## src/rtl/credit_pkg.sv

```systemverilog
// Shared definitions for the credit-based sender/receiver pair: default widths,
// the credit count type and the counter update operations.
package credit_pkg;

    localparam int DEFAULT_DATA_WIDTH   = 8;
    localparam int DEFAULT_MAX_CREDITS  = 4;
    localparam int DEFAULT_CREDIT_WIDTH = $clog2(DEFAULT_MAX_CREDITS + 1);

    typedef logic [DEFAULT_CREDIT_WIDTH-1:0] credit_t;

    typedef enum logic [1:0] {
        CNT_HOLD = 2'd0,
        CNT_DEC  = 2'd1,
        CNT_INC  = 2'd2
    } cnt_op_e;

endpackage

```

## src/rtl/credit_counter.sv

```systemverilog
// Credit counter: spends one credit per transfer, adds one per return, saturates
// at MAX_CREDITS and raises a sticky error on an overflowing return.
module credit_counter
    import credit_pkg::*;
#(
    parameter int MAX_CREDITS  = DEFAULT_MAX_CREDITS,
    parameter int CREDIT_WIDTH = $clog2(MAX_CREDITS + 1)
) (
    input  logic                    clk,
    input  logic                    rst,
    input  logic                    receiver_in_reset,
    input  logic                    consume,
    input  logic                    credit_return,
    input  logic [CREDIT_WIDTH-1:0] credit_initial,
    output logic [CREDIT_WIDTH-1:0] credit_count,
    output logic                    credit_error
);

    localparam logic [CREDIT_WIDTH-1:0] MAX_COUNT = CREDIT_WIDTH'(MAX_CREDITS);

    function automatic logic [CREDIT_WIDTH-1:0] sat_initial(input logic [CREDIT_WIDTH-1:0] value);
        return (value > MAX_COUNT) ? MAX_COUNT : value;
    endfunction

    function automatic logic [CREDIT_WIDTH-1:0] sat_increment(input logic [CREDIT_WIDTH-1:0] value);
        return (value == MAX_COUNT) ? MAX_COUNT : value + CREDIT_WIDTH'(1);
    endfunction

    cnt_op_e op;

    // A transfer and a return in the same cycle cancel out.
    always_comb begin
        op = CNT_HOLD;
        if (consume && !credit_return) begin
            op = CNT_DEC;
        end else if (!consume && credit_return) begin
            op = CNT_INC;
        end
    end

    always_ff @(posedge clk) begin
        if (rst) begin
            credit_count <= sat_initial(credit_initial);
            credit_error <= 1'b0;
        end else if (receiver_in_reset) begin
            credit_count <= sat_initial(credit_initial);
        end else begin
            case (op)
                CNT_DEC: credit_count <= credit_count - CREDIT_WIDTH'(1);
                CNT_INC: begin
                    credit_count <= sat_increment(credit_count);
                    if (credit_count == MAX_COUNT) begin
                        credit_error <= 1'b1;
                    end
                end
                default: ;
            endcase
        end
    end

endmodule

```

## src/rtl/credit_sender.sv

```systemverilog
// Credit-based sender: accepts upstream words while credits remain and forwards
// them through a single registered pop stage with no downstream backpressure.
module credit_sender
    import credit_pkg::*;
#(
    parameter int DATA_WIDTH   = DEFAULT_DATA_WIDTH,
    parameter int MAX_CREDITS  = DEFAULT_MAX_CREDITS,
    parameter int CREDIT_WIDTH = $clog2(MAX_CREDITS + 1)
) (
    input  logic                    clk,
    input  logic                    rst,
    input  logic                    push_valid,
    output logic                    push_ready,
    input  logic [DATA_WIDTH-1:0]   push_data,
    output logic                    pop_valid,
    output logic [DATA_WIDTH-1:0]   pop_data,
    input  logic                    pop_credit,
    output logic                    pop_sender_in_reset,
    input  logic                    pop_receiver_in_reset,
    input  logic [CREDIT_WIDTH-1:0] credit_initial,
    input  logic [CREDIT_WIDTH-1:0] credit_withhold,
    output logic [CREDIT_WIDTH-1:0] credit_count,
    output logic                    credit_available,
    output logic                    credit_error
);

    logic                  xfer_p0;
    logic                  vld_p1;
    logic [DATA_WIDTH-1:0] pop_data_p1;

    // Availability uses only the registered count, so a returned credit is spendable next cycle.
    assign credit_available    = (credit_count > credit_withhold);
    assign push_ready          = credit_available && !pop_receiver_in_reset && !rst;
    assign xfer_p0             = push_valid && push_ready;
    assign pop_sender_in_reset = rst;

    credit_counter #(
        .MAX_CREDITS  (MAX_CREDITS),
        .CREDIT_WIDTH (CREDIT_WIDTH)
    ) u_counter (
        .clk               (clk),
        .rst               (rst),
        .receiver_in_reset (pop_receiver_in_reset),
        .consume           (xfer_p0),
        .credit_return     (pop_credit),
        .credit_initial    (credit_initial),
        .credit_count      (credit_count),
        .credit_error      (credit_error)
    );

    // Stage p0 -> p1: registered pop interface; xfer_p0 is already low during either reset.
    always_ff @(posedge clk) begin
        if (rst) begin
            vld_p1      <= 1'b0;
            pop_data_p1 <= '0;
        end else begin
            vld_p1 <= xfer_p0;
            if (xfer_p0) begin
                pop_data_p1 <= push_data;
            end
        end
    end

    assign pop_valid = vld_p1;
    assign pop_data  = pop_data_p1;

endmodule

```

## config.mk

```make
export PLATFORM = ihp-sg13g2
export DESIGN_NAME = credit_sender
export DESIGN_NICKNAME = d
export VERILOG_FILES = /design/src/rtl/credit_pkg.sv /design/src/rtl/credit_counter.sv /design/src/rtl/credit_sender.sv
export SDC_FILE = /design/constraint.sdc
export NUM_CORES = 1
export LEC_CHECK = 0
export BUFFER_PORTS_ARGS = -buffer_cell sg13g2_buf_2
export CAP_MARGIN = 20
export CORE_AREA = 18 18 81 84
export DETAILED_ROUTE_END_ITERATION = 8
export DIE_AREA = 0 0 99 102
export PLACE_DENSITY = 0.67
export SLEW_MARGIN = 20
export SYNTH_ARGS = -nofsm -noshare
export SYNTH_HDL_FRONTEND = slang
export SYNTH_HIERARCHICAL = 1
export SYNTH_SLANG_ARGS = --single-unit
```

## constraint.sdc

```tcl
create_clock -name clk -period 1.8 [get_ports clk]
set_input_delay 0.36 -clock clk [delete_from_list [all_inputs] [get_ports clk]]
set_output_delay 0.36 -clock clk [all_outputs]
set_load 0.03 [all_outputs]
```

**After elaboration in Yosys (flattened, before gate mapping)**

Index checks and enable logic that the tools add are counted.

- $add $sub $neg: 2
- $mul: 0
- Divide/modulo/power cells: 0
- Order comparisons: 2
- Equality and inequality tests: 3
- Shifts and indexed selects: 0
- Multiplexer cells: 7
- Bitwise gates (word level): 1
- Reductions and logical operators: 11

Operator list:

| kind | count |
|---|---|
| 2-to-1 mux 3 bit | 4 |
| one-hot mux 3 bit (2 select lines) | 1 |
| logical AND 1 bit | 5 |
| zero test 1 bit | 4 |
| 2-to-1 mux 2 bit | 2 |
| nonzero test 4 bit | 1 |
| adder 3 x 1 -> 3 bit (second input constant) | 1 |
| equality test 3 bit (second input constant) | 1 |
| greater-than comparator 3 bit | 1 |
| greater-than comparator 3 bit (second input constant) | 1 |
| AND reduction 3 bit | 1 |
| subtractor 3 x 1 -> 3 bit (second input constant) | 1 |
| equality test 2 x 1 -> 1 bit (second input constant) | 1 |
| equality test 2 bit (second input constant) | 1 |
| inverter 1 bit | 1 |

- Register bits after elaboration: 13
- Latch bits: 0
- Bits in writable memories: 0
- Memory bits (read-only): 0
- Input port bits: 19
- Output and inout bits: 16
- Word-level logic and storage cells: 30
- Memories kept: 0

**Depth between registers and ports, before layout**

Gate-level depths: netlist (run 1).

- Depth in word-level cells: 12
- Gate-level depth with buffers: 8

**Cells and area by module**

The synthesis (run 1) kept the hierarchy.

By module, submodules not included:

| module | instances | cells an instance | area an instance (um2) | sequential area each (um2) |
|---|---|---|---|---|
| credit_sender | 1 | 49 | 883.6 | 440.9 |
| credit_counter | 1 | 27 | 453.5 | 196.0 |

**Least setup slack after synthesis (run 1)**

OpenSTA, ideal clock, no wires.

- Path kind: flip-flop to flip-flop
- Start: register u_counter.credit_count[0]
- End: register u_counter.credit_count[2]
- Library setup time: 122 ps
- Data arrival time: 1740 ps
- Required time: 1678 ps
- Path slack: -62 ps
- Cell stages (with the launch flop): 9
- Buffers on the path: 0
- Clock period less this slack: 1862 ps
- Cells stage by stage: dfrbpq_1 nor2b_2 a221oi_1 nor4_1 and2_1 nor2b_1 a22oi_1 xnor2_1 mux2_1

- Longest elaborated chain between the ends: 12
- Elaborated cells between the ends (all ways): 19
- Those cells by class: add/sub: 2; order compare: 1; eq/ne: 3; mux: 6; reduce/logical: 7

RTL lines:

| what | line | source |
|---|---|---|
| from (decl) | credit_counter.sv:15 | `output logic [CREDIT_WIDTH-1:0] credit_count,` |
| from (signal assigned) | credit_counter.sv:43 | `credit_count <= sat_initial(credit_initial);` |
| from (signal assigned) | credit_counter.sv:46 | `credit_count <= sat_initial(credit_initial);` |
| from (signal assigned) | credit_counter.sv:49 | `CNT_DEC: credit_count <= credit_count - CREDIT_WIDTH'(1);` |
| greater-than comparator 3 bit (*) | credit_sender.sv:32 | `assign credit_available = (credit_count > credit_withhold);` |
| logical AND 1 bit (*) (2 in a row) | credit_sender.sv:33 | `assign push_ready = credit_available && !pop_receiver_in_reset && !rst;` |
| via push_ready | credit_sender.sv:13 | `output logic push_ready,` |
| logical AND 1 bit (*) | credit_sender.sv:34 | `assign xfer_p0 = push_valid && push_ready;` |
| via xfer_p0 | credit_sender.sv:27 | `logic xfer_p0;` |
| zero test 1 bit | credit_counter.sv:36 | `end else if (!consume && credit_return) begin` |
| logical AND 1 bit | credit_counter.sv:36 |  |
| 2-to-1 mux 2 bit | credit_counter.sv:36 |  |
| 2-to-1 mux 2 bit (*) | credit_counter.sv:34 | `if (consume && !credit_return) begin` |
| equality test 2 bit or equality test 2 x 1 -> 1 bit (tied branches) | credit_counter.sv:48 | `case (op)` |
| one-hot mux 3 bit (2 select lines) | credit_counter.sv:48 |  |
| 2-to-1 mux 3 bit | credit_counter.sv:45 | `end else if (receiver_in_reset) begin` |
| 2-to-1 mux 3 bit | credit_counter.sv:42 | `if (rst) begin` |

Mark *: on every way through the listed nets, which the timed path passes. The rest lies on a longest branch.
A chain may end at the register's enable or synchronous reset.

**Worst setup path after layout (run 1)**

- Start: register u_counter.credit_count[0]
- End: register u_counter.credit_count[2]

- Longest elaborated chain between the ends: 12
- Elaborated cells between the ends (all ways): 19
- Those cells by class: add/sub: 2; order compare: 1; eq/ne: 3; mux: 6; reduce/logical: 7

RTL lines:

| what | line |
|---|---|
| greater-than comparator 3 bit (*) | credit_sender.sv:32 |
| logical AND 1 bit (*) (2 in a row) | credit_sender.sv:33 |
| logical AND 1 bit (*) | credit_sender.sv:34 |
| via xfer_p0 | credit_sender.sv:27 |
| zero test 1 bit | credit_counter.sv:36 |
| logical AND 1 bit | credit_counter.sv:36 |
| 2-to-1 mux 2 bit | credit_counter.sv:36 |
| 2-to-1 mux 2 bit (*) | credit_counter.sv:34 |
| equality test 2 bit or equality test 2 x 1 -> 1 bit (tied branches) | credit_counter.sv:48 |
| one-hot mux 3 bit (2 select lines) | credit_counter.sv:48 |
| 2-to-1 mux 3 bit | credit_counter.sv:45 |
| 2-to-1 mux 3 bit | credit_counter.sv:42 |

Marked as above.

==> reports/qor.log, run 1 <==
[run_status] run status completed
[clock_network] clock latency on the worst-skew pair 180 ps
[sta] final cycle utilization of the critical path 81.33%
[pwr] power share of the sequential group 67.2%
[layout] net total in the final layout 144
[placement] Detailed Place HPWL 2319 um
[clock_network] Reg clk slew, reported paths 80 ps
[layout] non-filler cells in the finished layout 124
[sta] setup total negative slack 0 ps
[drt] antenna-violating nets left 0
[setup_path] worst path required time 1870 ps
[setup_path] Arr. time, crit path 1530 ps
[yosys] post-synthesis cell type count 24
[sta] setup-violating endpoint count in the final report 0
[sta] setup repair after global routing missed its margin false
[floorplanning] Starting Density 33.35%
[floorplanning] Total Die Area 10100 um2
[setup_path] capturing element type of the critical path register
[pwr] net switching power figure 124.6 uW
[drt] wire length after detailed routing 2793 um
[pwr] clock group share of total power 16.1%
[pwr] total power draw 612.4 uW
[yosys] syn avg cell area 17.59 um2
[global_route] Global Route Usage Sum 4.026%
[pwr] power density over the cells 347.6 nW/um2
[yosys] Gate Count Post-Synth 76
[placement] Placer Congestion 0.5131
[global_route] first-pass GRT wire length 4449 um
[setup_path] max incr delay on CP 290 ps
[clock_network] clock tree from TritonCTS built
[sta] shortest clock period the worst path allows after layout 1464 ps
[layout] number of filler cells placed in the layout 267
[placement] number of buffers added on ports 34
[drt] drt first pass iters 2
[pwr] fraction of power spent switching nets 20.35%
[drt] drt via density 4.944
[drt] overall via count from detail_route 613
[sta] max-slew headroom at the worst pin 77.53%
[sta] number of max-fanout violations in the final report 0
[drt] detail-routed net length per standard cell 22.52 um
[global_route] Metal4 Track Usage GR 0%
[layout] Syn-to-layout area delta 31.75%
[drt] initial drt markers 9
[global_route] global-route Metal3 utilization 6.875%
[global_route] pin count of the biggest net entering global routing 9
[clock_network] post-cts hold buffer count 0
[clock_network] Bufs on Longest Clock Path 2
[layout] Post-Route Utilization 43.94%
[min_path] class of the tightest hold or removal check reg2reg
[sta] achievable clock frequency 683.1 MHz
[placement] placement-stage worst setup slack 288.3 ps
[layout] layout cell share with drive strength beyond 1 35.48%
[floorplanning] io pins 35
[floorplanning] floorplan die height 102 um
[floorplanning] Placeable Area 4010 um2
[pwr] design internal power 487.6 uW
[sta] slew at the pin closest to its max-slew limit 563.5 ps
[pwr] combinational fraction of design power 16.7%
[clock_network] clk sink count 13
[yosys] number of warning messages in the yosys log 4
[sta] Final Hold Viols 0
[drt] number of design rule violations left after detail routing 0
[global_route] global route overflow 0
[floorplanning] row count 17
[job] Max-Cap Viols 0
[global_route] GRT busiest layer Metal2
[setup_path] Critical path buffers and inverters 0
[yosys] sequential fraction of the synthesis area 47.63%
[pwr] highest ir drop seen on vdd 3.447 mV
[setup_path] worst-path cell chain nor2b_2 > a221oi_1 > nor4_2 > and2_1 > nor2b_1 > a22oi_1 > xnor2_1 > mux2_1
[global_route] via count of the first global-routing pass 697
[setup_path] reg-to-reg slack, setup 340 ps
[yosys] register bit count reported by yosys 13
[clock_network] total clock buffers created by CTS 3
[setup_path] startpoint type of the worst setup path register
[clock_network] CTS H-tree depth 1
[layout] antenna diode instance count 0
[floorplanning] width of the chip 99 um
[floorplanning] tap cell count 0
[clock_network] Clock Root Buffer buf_2
[pwr] cell leakage power 0.1449 uW
[yosys] total standard cell area after synthesis 1337 um2
[placement] dpl cells 120
[setup_path] crit-path max FO 8
[sta] worst clock skew on the final layout 1.653 ps
[sta] worst setup margin 336.0 ps
[global_route] initial antenna violation count 0
[setup_path] standard cell with the maximum stage delay on the critical path dfrbpq_1
[setup_path] category of the critical setup timing path reg2reg
[global_route] Metal2 track demand over resource in global routing 9.450%
[setup_path] cell type group with the largest total delay on the critical path simple AND/OR/NAND/NOR gates
[clock_network] post-CTS sizing 0
[clock_network] total setup buffers inserted after CTS 0
[sta] number of pins exceeding their max-slew limit in the final report 0
==> cells in the mapped netlist, drive strengths merged <==
cell type | instances | share of area, %
nor2b | 20 | 14
dfrbpq | 13 | 48
mux2 | 10 | 14
nor2 | 4 | 2.2
and2 | 3 | 2.0
buf | 3 | 1.6
inv | 3 | 1.4
xnor2 | 3 | 3.3
a21oi | 2 | 1.8
a22oi | 2 | 1.6
nand2b | 2 | 1.4
nand3b | 2 | 1.9
nor4 | 2 | 2.4
tiehi | 2 | 1.1
a221oi | 1 | 1.1
nand2 | 1 | 0.54
o21ai | 1 | 0.68
or2 | 1 | 0.68
or3 | 1 | 0.95
==> path summary, 6_finish.rpt <==
check,startpoint,end,cells after the start
worst min register to register,u_counter/credit_error$_SDFFE_PP0P_,u_counter/credit_error$_SDFFE_PP0P_,2
worst min-delay path,u_counter/credit_error$_SDFFE_PP0P_,u_counter/credit_error$_SDFFE_PP0P_,2
worst max-delay path,u_counter/credit_count[0]$_DFFE_PP_,u_counter/credit_count[2]$_DFFE_PP_,8
worst max register to register,u_counter/credit_count[0]$_DFFE_PP_,u_counter/credit_count[2]$_DFFE_PP_,8
==> metal layers <==
layer / wire, um / part of all wire, %
Metal2: 1439 / 52
Metal3: 1346 / 48
Metal4: 6 / 0.21
Metal5: 0 / 0
==> cell type report <==
| type | count | area, um2 | area share [%] |
|---|---|---|---|
| multi-input cells | 55 | 656.8 | 37.28 |
| flip-flops and latches | 13 | 636.9 | 36.15 |
| repair buffers | 36 | 323.0 | 18.33 |
| tie cells | 13 | 94.35 | 5.355 |
| clock buffers | 3 | 27.22 | 1.545 |
| inverters | 3 | 18.14 | 1.030 |
| clock inverters | 1 | 5.443 | 0.3090 |
==> sequential cells by signal, indices dropped and copies added (netlist names) <==
register                count
pop_valid                   1
u_counter/credit_count      3
pop_data                    8
u_counter/credit_error      1
==> logic make-up (layout without fill, tap and decap cells) <==
| group | after synthesis | count (layout) | share of synthesized area, % |
|---|---|---|---|
| XOR/XNOR | 3 | 3 | 3.257 |
| AO/OA/AOI/OAI | 6 | 6 | 5.151 |
| multiplexers | 10 | 10 | 13.70 |
| AND/OR/NAND/NOR | 36 | 36 | 26.19 |
| buffers and inverters | 6 | 43 | 2.985 |
| flip-flops | 13 | 13 | 47.63 |
| other | 2 | 13 | 1.086 |
==> layout by cell type (no fill, tap or decap), types with 2 or more instances in the layout <==
cell      count
buf_2        37
xnor2_1       3
mux2_1        9
nand2b_1      2
nor2b_1      18
dfrbpq_1     13
a22oi_1       2
nor2_1        4
tiehi        13
inv_1         3
nor2b_2       2
buf_1         2
and2_1        3
nor4_2        2
nand3b_1      2
==> worst min-delay path, stage by stage (launching register included) <==
cell	delay, ps
dfrbpq_1	200
inv_1	40
a21oi_2	40
==> power groups by stage <==
stage               clock network, uW  logic (uW)  registers [uW]
global route                      112         112             412
detailed placement                  0         103             420
finish                           98.4         102             412
CTS                               101         104             411
global placement                    0         102             420
floorplan                           0        53.7             431
==> through the flow <==
stage | hold WS (ps) | instance area (um2)
CTS | 316.9 | 1762
global route | 328.8 | 1762
global placement | 289.0 | 1729
finish | 314.2 | 1762
detailed placement | 294.4 | 1729
floorplan | 363.3 | 1428
Power figures use the tool's default switching activity.
==> run 2: changes to the inputs <==
- ABC_AREA: not set -> 1
- PLACE_DENSITY: 0.67 -> 0.75
- clock period: 1.8 -> 1.32 ns (I/O delays scaled with it)
==> run 2 against run 1 <==
Worst setup slack got worse by 240 ps. Non-clock buffer count grew 4. Sequential cell count did not move. Via count increased by 38%. Utilization rose by 5.9 points. Sequential share of layout area decreased by 4.1 points. Global-route usage increased by 0.52 points. Largest power group unchanged.
==> reports/qor.log, run 2 <==
[run_status] run status completed
[drt] initial drt markers 76
[layout] number of filler cells placed in the layout 269
[yosys] syn avg cell area 11.70 um2
[yosys] cell types occupying the most area after synthesis dfrbpq_1, nand2_1, inv_1, nand3_1, nor2_1
[drt] wire length after detailed routing 3251 um
[min_path] worst-case hold path end point u_counter/credit_count[0]$_DFFE_PP_
[setup_path] startpoint type of the worst setup path register
[sta] shortest clock period the worst path allows after layout 1220 ps
[yosys] commonest cells in the netlist nand2_1, inv_1, dfrbpq_1, nor2_1, nand3_1
[global_route] Global Route Usage Sum 4.547%
[drt] drt first pass iters 4
[floorplanning] io pins 35
[yosys] post-synthesis cell type count 20
[clock_network] post-cts hold buffer count 0
[layout] Syn-to-layout area delta 28.44%
[global_route] via count of the first global-routing pass 853
[sta] number of max-fanout violations in the final report 0
[setup_path] Worst R2R Start u_counter/credit_count[0]$_DFFE_PP_
[min_path] source of the worst hold timing path credit_initial[0]
[drt] drt via density 4.584
[sta] slew at the pin closest to its max-slew limit 202.5 ps
[yosys] leading area contributor after synthesis dfrbpq_1
[clock_network] Clock Root Buffer buf_2
[layout] layout cell share with drive strength beyond 1 27.03%
[global_route] global route overflow 0
[drt] overall via count from detail_route 848
[setup_path] Worst R2R End u_counter/credit_count[1]$_DFFE_PP_
[setup_path] worst path required time 1060 ps
[drt] antenna-violating nets left 0
[clock_network] clk sink count 13
[job] Max-Cap Viols 0
[pwr] design internal power 674.4 uW
[sta] number of pins exceeding their max-slew limit in the final report 0
[layout] antenna diode instance count 0
[yosys] cell with the most instances after synthesis nand2_1
[floorplanning] Placeable Area 4010 um2
[floorplanning] Starting Density 38.82%
[clock_network] Bufs on Longest Clock Path 2
[yosys] register bit count reported by yosys 13
[floorplanning] floorplan die height 102 um
[sta] setup total negative slack 0 ps
[setup_path] crit-path max FO 6
[sta] Final Hold Viols 0
[clock_network] Reg clk slew, reported paths 80 ps
[min_path] Hold Path Stages 3
[yosys] Gate Count Post-Synth 133
[drt] number of design rule violations left after detail routing 0
[setup_path] depth of the most critical reg-to-reg path 11
[layout] net total in the final layout 205
[floorplanning] width of the chip 99 um
[placement] Placer Congestion 0.4960
[min_path] class of the tightest hold or removal check in2reg
[sta] max-slew headroom at the worst pin 91.93%
[sta] setup-violating endpoint count in the final report 0
[setup_path] capturing element type of the critical path output pin
[layout] highest-count cells in the layout ignoring fill and taps buf_2, nand2_1, inv_1, nor2_1, tiehi
[global_route] initial antenna violation count 0
[setup_path] category of the critical setup timing path reg2out
[yosys] total standard cell area after synthesis 1557 um2
[pwr] clock group share of total power 14.9%
[pwr] power density over the cells 442.6 nW/um2
[pwr] cell leakage power 0.1296 uW
[yosys] sequential fraction of the synthesis area 40.91%
[clock_network] total clock buffers created by CTS 3
[global_route] first-pass GRT wire length 5083 um
[yosys] fraction of post-synthesis cell area in the top cell type by area 40.91%
[sta] achievable clock frequency 819.6 MHz
[placement] Detailed Place HPWL 2706 um
[pwr] power share of the sequential group 64.8%
[sta] worst clock skew on the final layout 10.18 ps
[layout] most common cell after layout, fill and taps aside buf_2
[floorplanning] row count 17
[sta] final cycle utilization of the critical path 92.44%
[clock_network] clock latency on the worst-skew pair 180 ps
[floorplanning] Total Die Area 10100 um2
[layout] number of flip-flops under the largest register name 8
[pwr] fraction of power spent switching nets 23.78%
[pwr] combinational fraction of design power 20.3%
[setup_path] reg-to-reg slack, setup 140 ps
[sta] setup repair after global routing missed its margin false
[yosys] leading register cell type out of synthesis dfrbpq_1
[global_route] pin count of the biggest net entering global routing 9
[setup_path] Arr. time, crit path 960 ps
[clock_network] CTS H-tree depth 1
[pwr] total power draw 884.9 uW
[pwr] net switching power figure 210.4 uW
[placement] number of buffers added on ports 34
[yosys] number of warning messages in the yosys log 4
[pwr] highest ir drop seen on vdd 4.709 mV
[clock_network] clock tree from TritonCTS built
[floorplanning] tap cell count 0
[drt] detail-routed net length per standard cell 17.57 um
==> run 2: final cells by class <==
class	count	area (um2)	share of cell area [%]
tie	13	94.35	4.719
inverter	33	190.5	9.528
clock buffer	3	27.22	1.361
multi-input combinational	82	689.5	34.48
sequential	13	640.5	32.03
clock inverter	1	5.443	0.2722
timing repair buffer	40	352.0	17.60
==> run 2: per-stage QoR <==
step	instances	util [%]	setup WS, ps	hold WS, ps	instance area (um2)
2_1_floorplan	144	-	122.5	357.8	1637
3_3_place_gp	180	48.78	124.6	282.7	1956
3_5_place_dp	180	48.78	59.93	289.2	1956
4_1_cts	184	49.59	63.22	285.6	1989
5_1_grt	185	49.86	7.946	289.8	1999
6_report	185	49.86	99.85	285.5	1999
==> run 2: what timing repair did <==
action	4_1_cts	5_1_grt
setup buffers	0	1
endpoints found under the setup margin	0	5
gates resized for setup	0	2
==> run 2: worst max-delay path by stage <==
stage | start | to | slack [ps]
after floorplan | u_counter/credit_count[1]$_DFFE_PP_ | u_counter/credit_count[1]$_DFFE_PP_ | 120
after global placement | credit_withhold[2] | u_counter/credit_count[0]$_DFFE_PP_ | 120
after detailed placement | credit_withhold[0] | u_counter/credit_count[0]$_DFFE_PP_ | 60
after CTS | u_counter/credit_count[1]$_DFFE_PP_ | push_ready | 60
after global routing | u_counter/credit_count[0]$_DFFE_PP_ | u_counter/credit_count[2]$_DFFE_PP_ | 8
final | u_counter/credit_count[0]$_DFFE_PP_ | push_ready | 100
==> run 2: worst max-delay path, cell delays in order (launching register included) <==
cell,delay [ps]
dfrbpq_2,240
nand2_2,70
nor2_2,70
nor2_2,40
nor3_2,170
buf_2,180
==> run 2: power by group through the flow <==
stage	combinational (uW)	sequential (uW)	clock, uW
floorplan	90.2	604	0
global placement	175	582	0
detailed placement	179	583	0
CTS	180	570	143
global route	201	574	153
finish	180	573	132
==> run 2: cells by family (layout without fill, tap and decap cells) <==
group	Yosys count	in the layout	share of synthesized area, %
simple gates	77	77	41.14
buf+inv	36	77	13.87
flops	13	13	40.91
other cells	2	13	0.9324
compound gates	5	5	3.142
==> run 2: metal layers <==
layer	global-route usage (%)	wire, um
Metal2	11.94	1768
Metal3	6.763	1451
Metal4	0	32
Metal5	0	0
==> run 3: changes to the inputs <==
- ABC_AREA: 1 -> not set
- PLACE_DENSITY: 0.75 -> 0.69
==> run 3 against run 2 <==
Total power decreased by 4.3%. Clock skew down 2.2 ps. Clock power hardly changed. Die area unchanged. Via count fell by 22%. Largest power group unchanged.
==> reports/qor.log, run 3 (synthesis gave the netlist of run 1 again) <==
[run_status] run status completed
[setup_path] depth of the most critical reg-to-reg path 8
[clock_network] Bufs on Longest Clock Path 2
[job] Max-Cap Viols 0
[sta] shortest clock period the worst path allows after layout 1264 ps
[clock_network] total clock buffers created by CTS 3
[floorplanning] Total Die Area 10100 um2
[sta] slew at the pin closest to its max-slew limit 184.7 ps
[drt] overall via count from detail_route 665
[drt] total routed wire length on the Metal2 layer 1462 um
[clock_network] clock tree from TritonCTS built
[setup_path] worst path required time 1380 ps
[global_route] initial antenna violation count 0
[layout] Syn-to-layout area delta 39.48%
[clock_network] post-cts hold buffer count 0
[drt] detail-routed net length per standard cell 21.06 um
[floorplanning] tap cell count 0
[sta] max-slew headroom at the worst pin 92.63%
[pwr] power density over the cells 454.1 nW/um2
[drt] drt first pass iters 4
[sta] number of pins exceeding their max-slew limit in the final report 0
[sta] setup repair after global routing missed its margin true
[drt] initial drt markers 23
[setup_path] crit-path max FO 7
[sta] setup total negative slack 0 ps
[clock_network] clk sink count 13
[min_path] Hold Path Stages 2
[layout] net total in the final layout 154
[setup_path] startpoint type of the worst setup path register
[sta] achievable clock frequency 791.5 MHz
[pwr] total power draw 847.0 uW
[layout] most common cell after layout, fill and taps aside buf_2
[drt] drt via density 4.963
[drt] number of design rule violations left after detail routing 0
[clock_network] clock latency on the worst-skew pair 180 ps
[sta] worst clock skew on the final layout 7.968 ps
[placement] number of buffers added on ports 34
[drt] wire length after detailed routing 2822 um
[layout] layout cell share with drive strength beyond 1 38.06%
[floorplanning] floorplan die height 102 um
[layout] post-route standard cell area excluding fillers 1865 um2
[clock_network] CTS H-tree depth 1
[setup_path] capturing element type of the critical path register
[layout] Post-Route Utilization 46.52%
[sta] setup-violating endpoint count in the final report 0
[layout] antenna diode instance count 0
[pwr] highest ir drop seen on vdd 1.214 mV
[global_route] first-pass GRT wire length 4428 um
[pwr] cell leakage power 0.1420 uW
[global_route] pin count of the biggest net entering global routing 9
[floorplanning] Starting Density 33.35%
[placement] area post-placement 1774 um2
[global_route] global route overflow 0
[sta] Final Hold Viols 0
[layout] non-filler cells in the finished layout 134
[floorplanning] row count 17
[floorplanning] Placeable Area 4010 um2
[floorplanning] width of the chip 99 um
[placement] Detailed Place HPWL 2317 um
[sta] number of max-fanout violations in the final report 0
[clock_network] Clock Root Buffer buf_2
[min_path] class of the tightest hold or removal check in2reg
[drt] antenna-violating nets left 0
[drt] sum of Metal4 wire segment lengths after detailed routing 50 um
[placement] Placer Congestion 0.5300
[clock_network] Reg clk slew, reported paths 80 ps
[global_route] Global Route Usage Sum 3.953%
[setup_path] reg-to-reg slack, setup 60 ps
[sta] final cycle utilization of the critical path 95.72%
[placement] dpl cells 125
[setup_path] Arr. time, crit path 1330 ps
[floorplanning] io pins 35
[layout] number of flip-flops under the largest register name 8
[drt] Metal3 wirelength from detailed routing 1308 um
[layout] highest-count cells in the layout ignoring fill and taps buf_2, nor2b_1, tiehi, dfrbpq_1, buf_1
[global_route] via count of the first global-routing pass 685
[setup_path] category of the critical setup timing path reg2reg
## run 3: changes by cell type in the layout (fill, tap and decap cells not counted), sizes merged, moves of 2 or more
cell,delta
nand3,-12
nor2,-12
nor2b,+12
nor3,-3
xnor2,+3
buf,+6
nand3b,+2
inv,-30
and2,+3
mux2,+10
nor4,+2
nand2,-34
## run 3: per-stage QoR
| stage | worst slack, ps | hold WS [ps] |
|---|---|---|
| finish | 56.50 | 247.1 |
| floorplan | -227.9 | 313.9 |
| detailed placement | -14.00 | 298.6 |
| global route | -25.02 | 238.5 |
| global placement | 38.45 | 289.2 |
| CTS | 36.81 | 238.7 |
## run 3: layout make-up
cell class / count / area (um2)
Inverter: 3 / 18.14
Sequential cell: 13 / 640.5
Timing Repair Buffer: 46 / 413.7
Multi-Input combinational cell: 55 / 665.9
Fill cell: 251 / 2145
Clock inverter: 1 / 5.443
Clock buffer: 3 / 27.22
Tie cell: 13 / 94.35
## run 3: timing repair
item / 4_1_cts / 5_1_grt
setup buffers: 0 / 5
endpoints found under the hold margin: 0 / 0
gates resized for setup: 0 / 5
endpoints found under the setup margin: 0 / 5
## run 3: final timing paths
check | start | end
worst min-delay path | push_valid | pop_valid$_SDFF_PP0_
worst max register to register | u_counter/credit_count[1]$_DFFE_PP_ | u_counter/credit_count[2]$_DFFE_PP_
worst max-delay path | u_counter/credit_count[1]$_DFFE_PP_ | u_counter/credit_count[2]$_DFFE_PP_
worst min register to register | u_counter/credit_error$_SDFFE_PP0P_ | u_counter/credit_error$_SDFFE_PP0P_
## run 3: per-layer routing
metal   up-vias  global-route usage [%]  part of all wire [%]
Metal1      365                       -                     -
Metal2      284                   9.873                    52
Metal3       16                   6.280                    46
Metal4        0                       0                   1.8
Metal5        -                       0                     0
## run 3: where the power goes
group          switching (uW)  internal (uW)  total (uW)
Sequential               9.44            551         560
Clock                    82.1           48.1         130
Combinational            78.1           78.3         156
Total                     170            677         847
## run 3: critical path: stages (launching register included)
cell      delay (ps)
dfrbpq_2         240
nand2b_1          80
a221oi_1          90
nor4_2           180
and2_2           150
nor2b_2          120
a22oi_1           70
xnor2_1          100
mux2_1           110
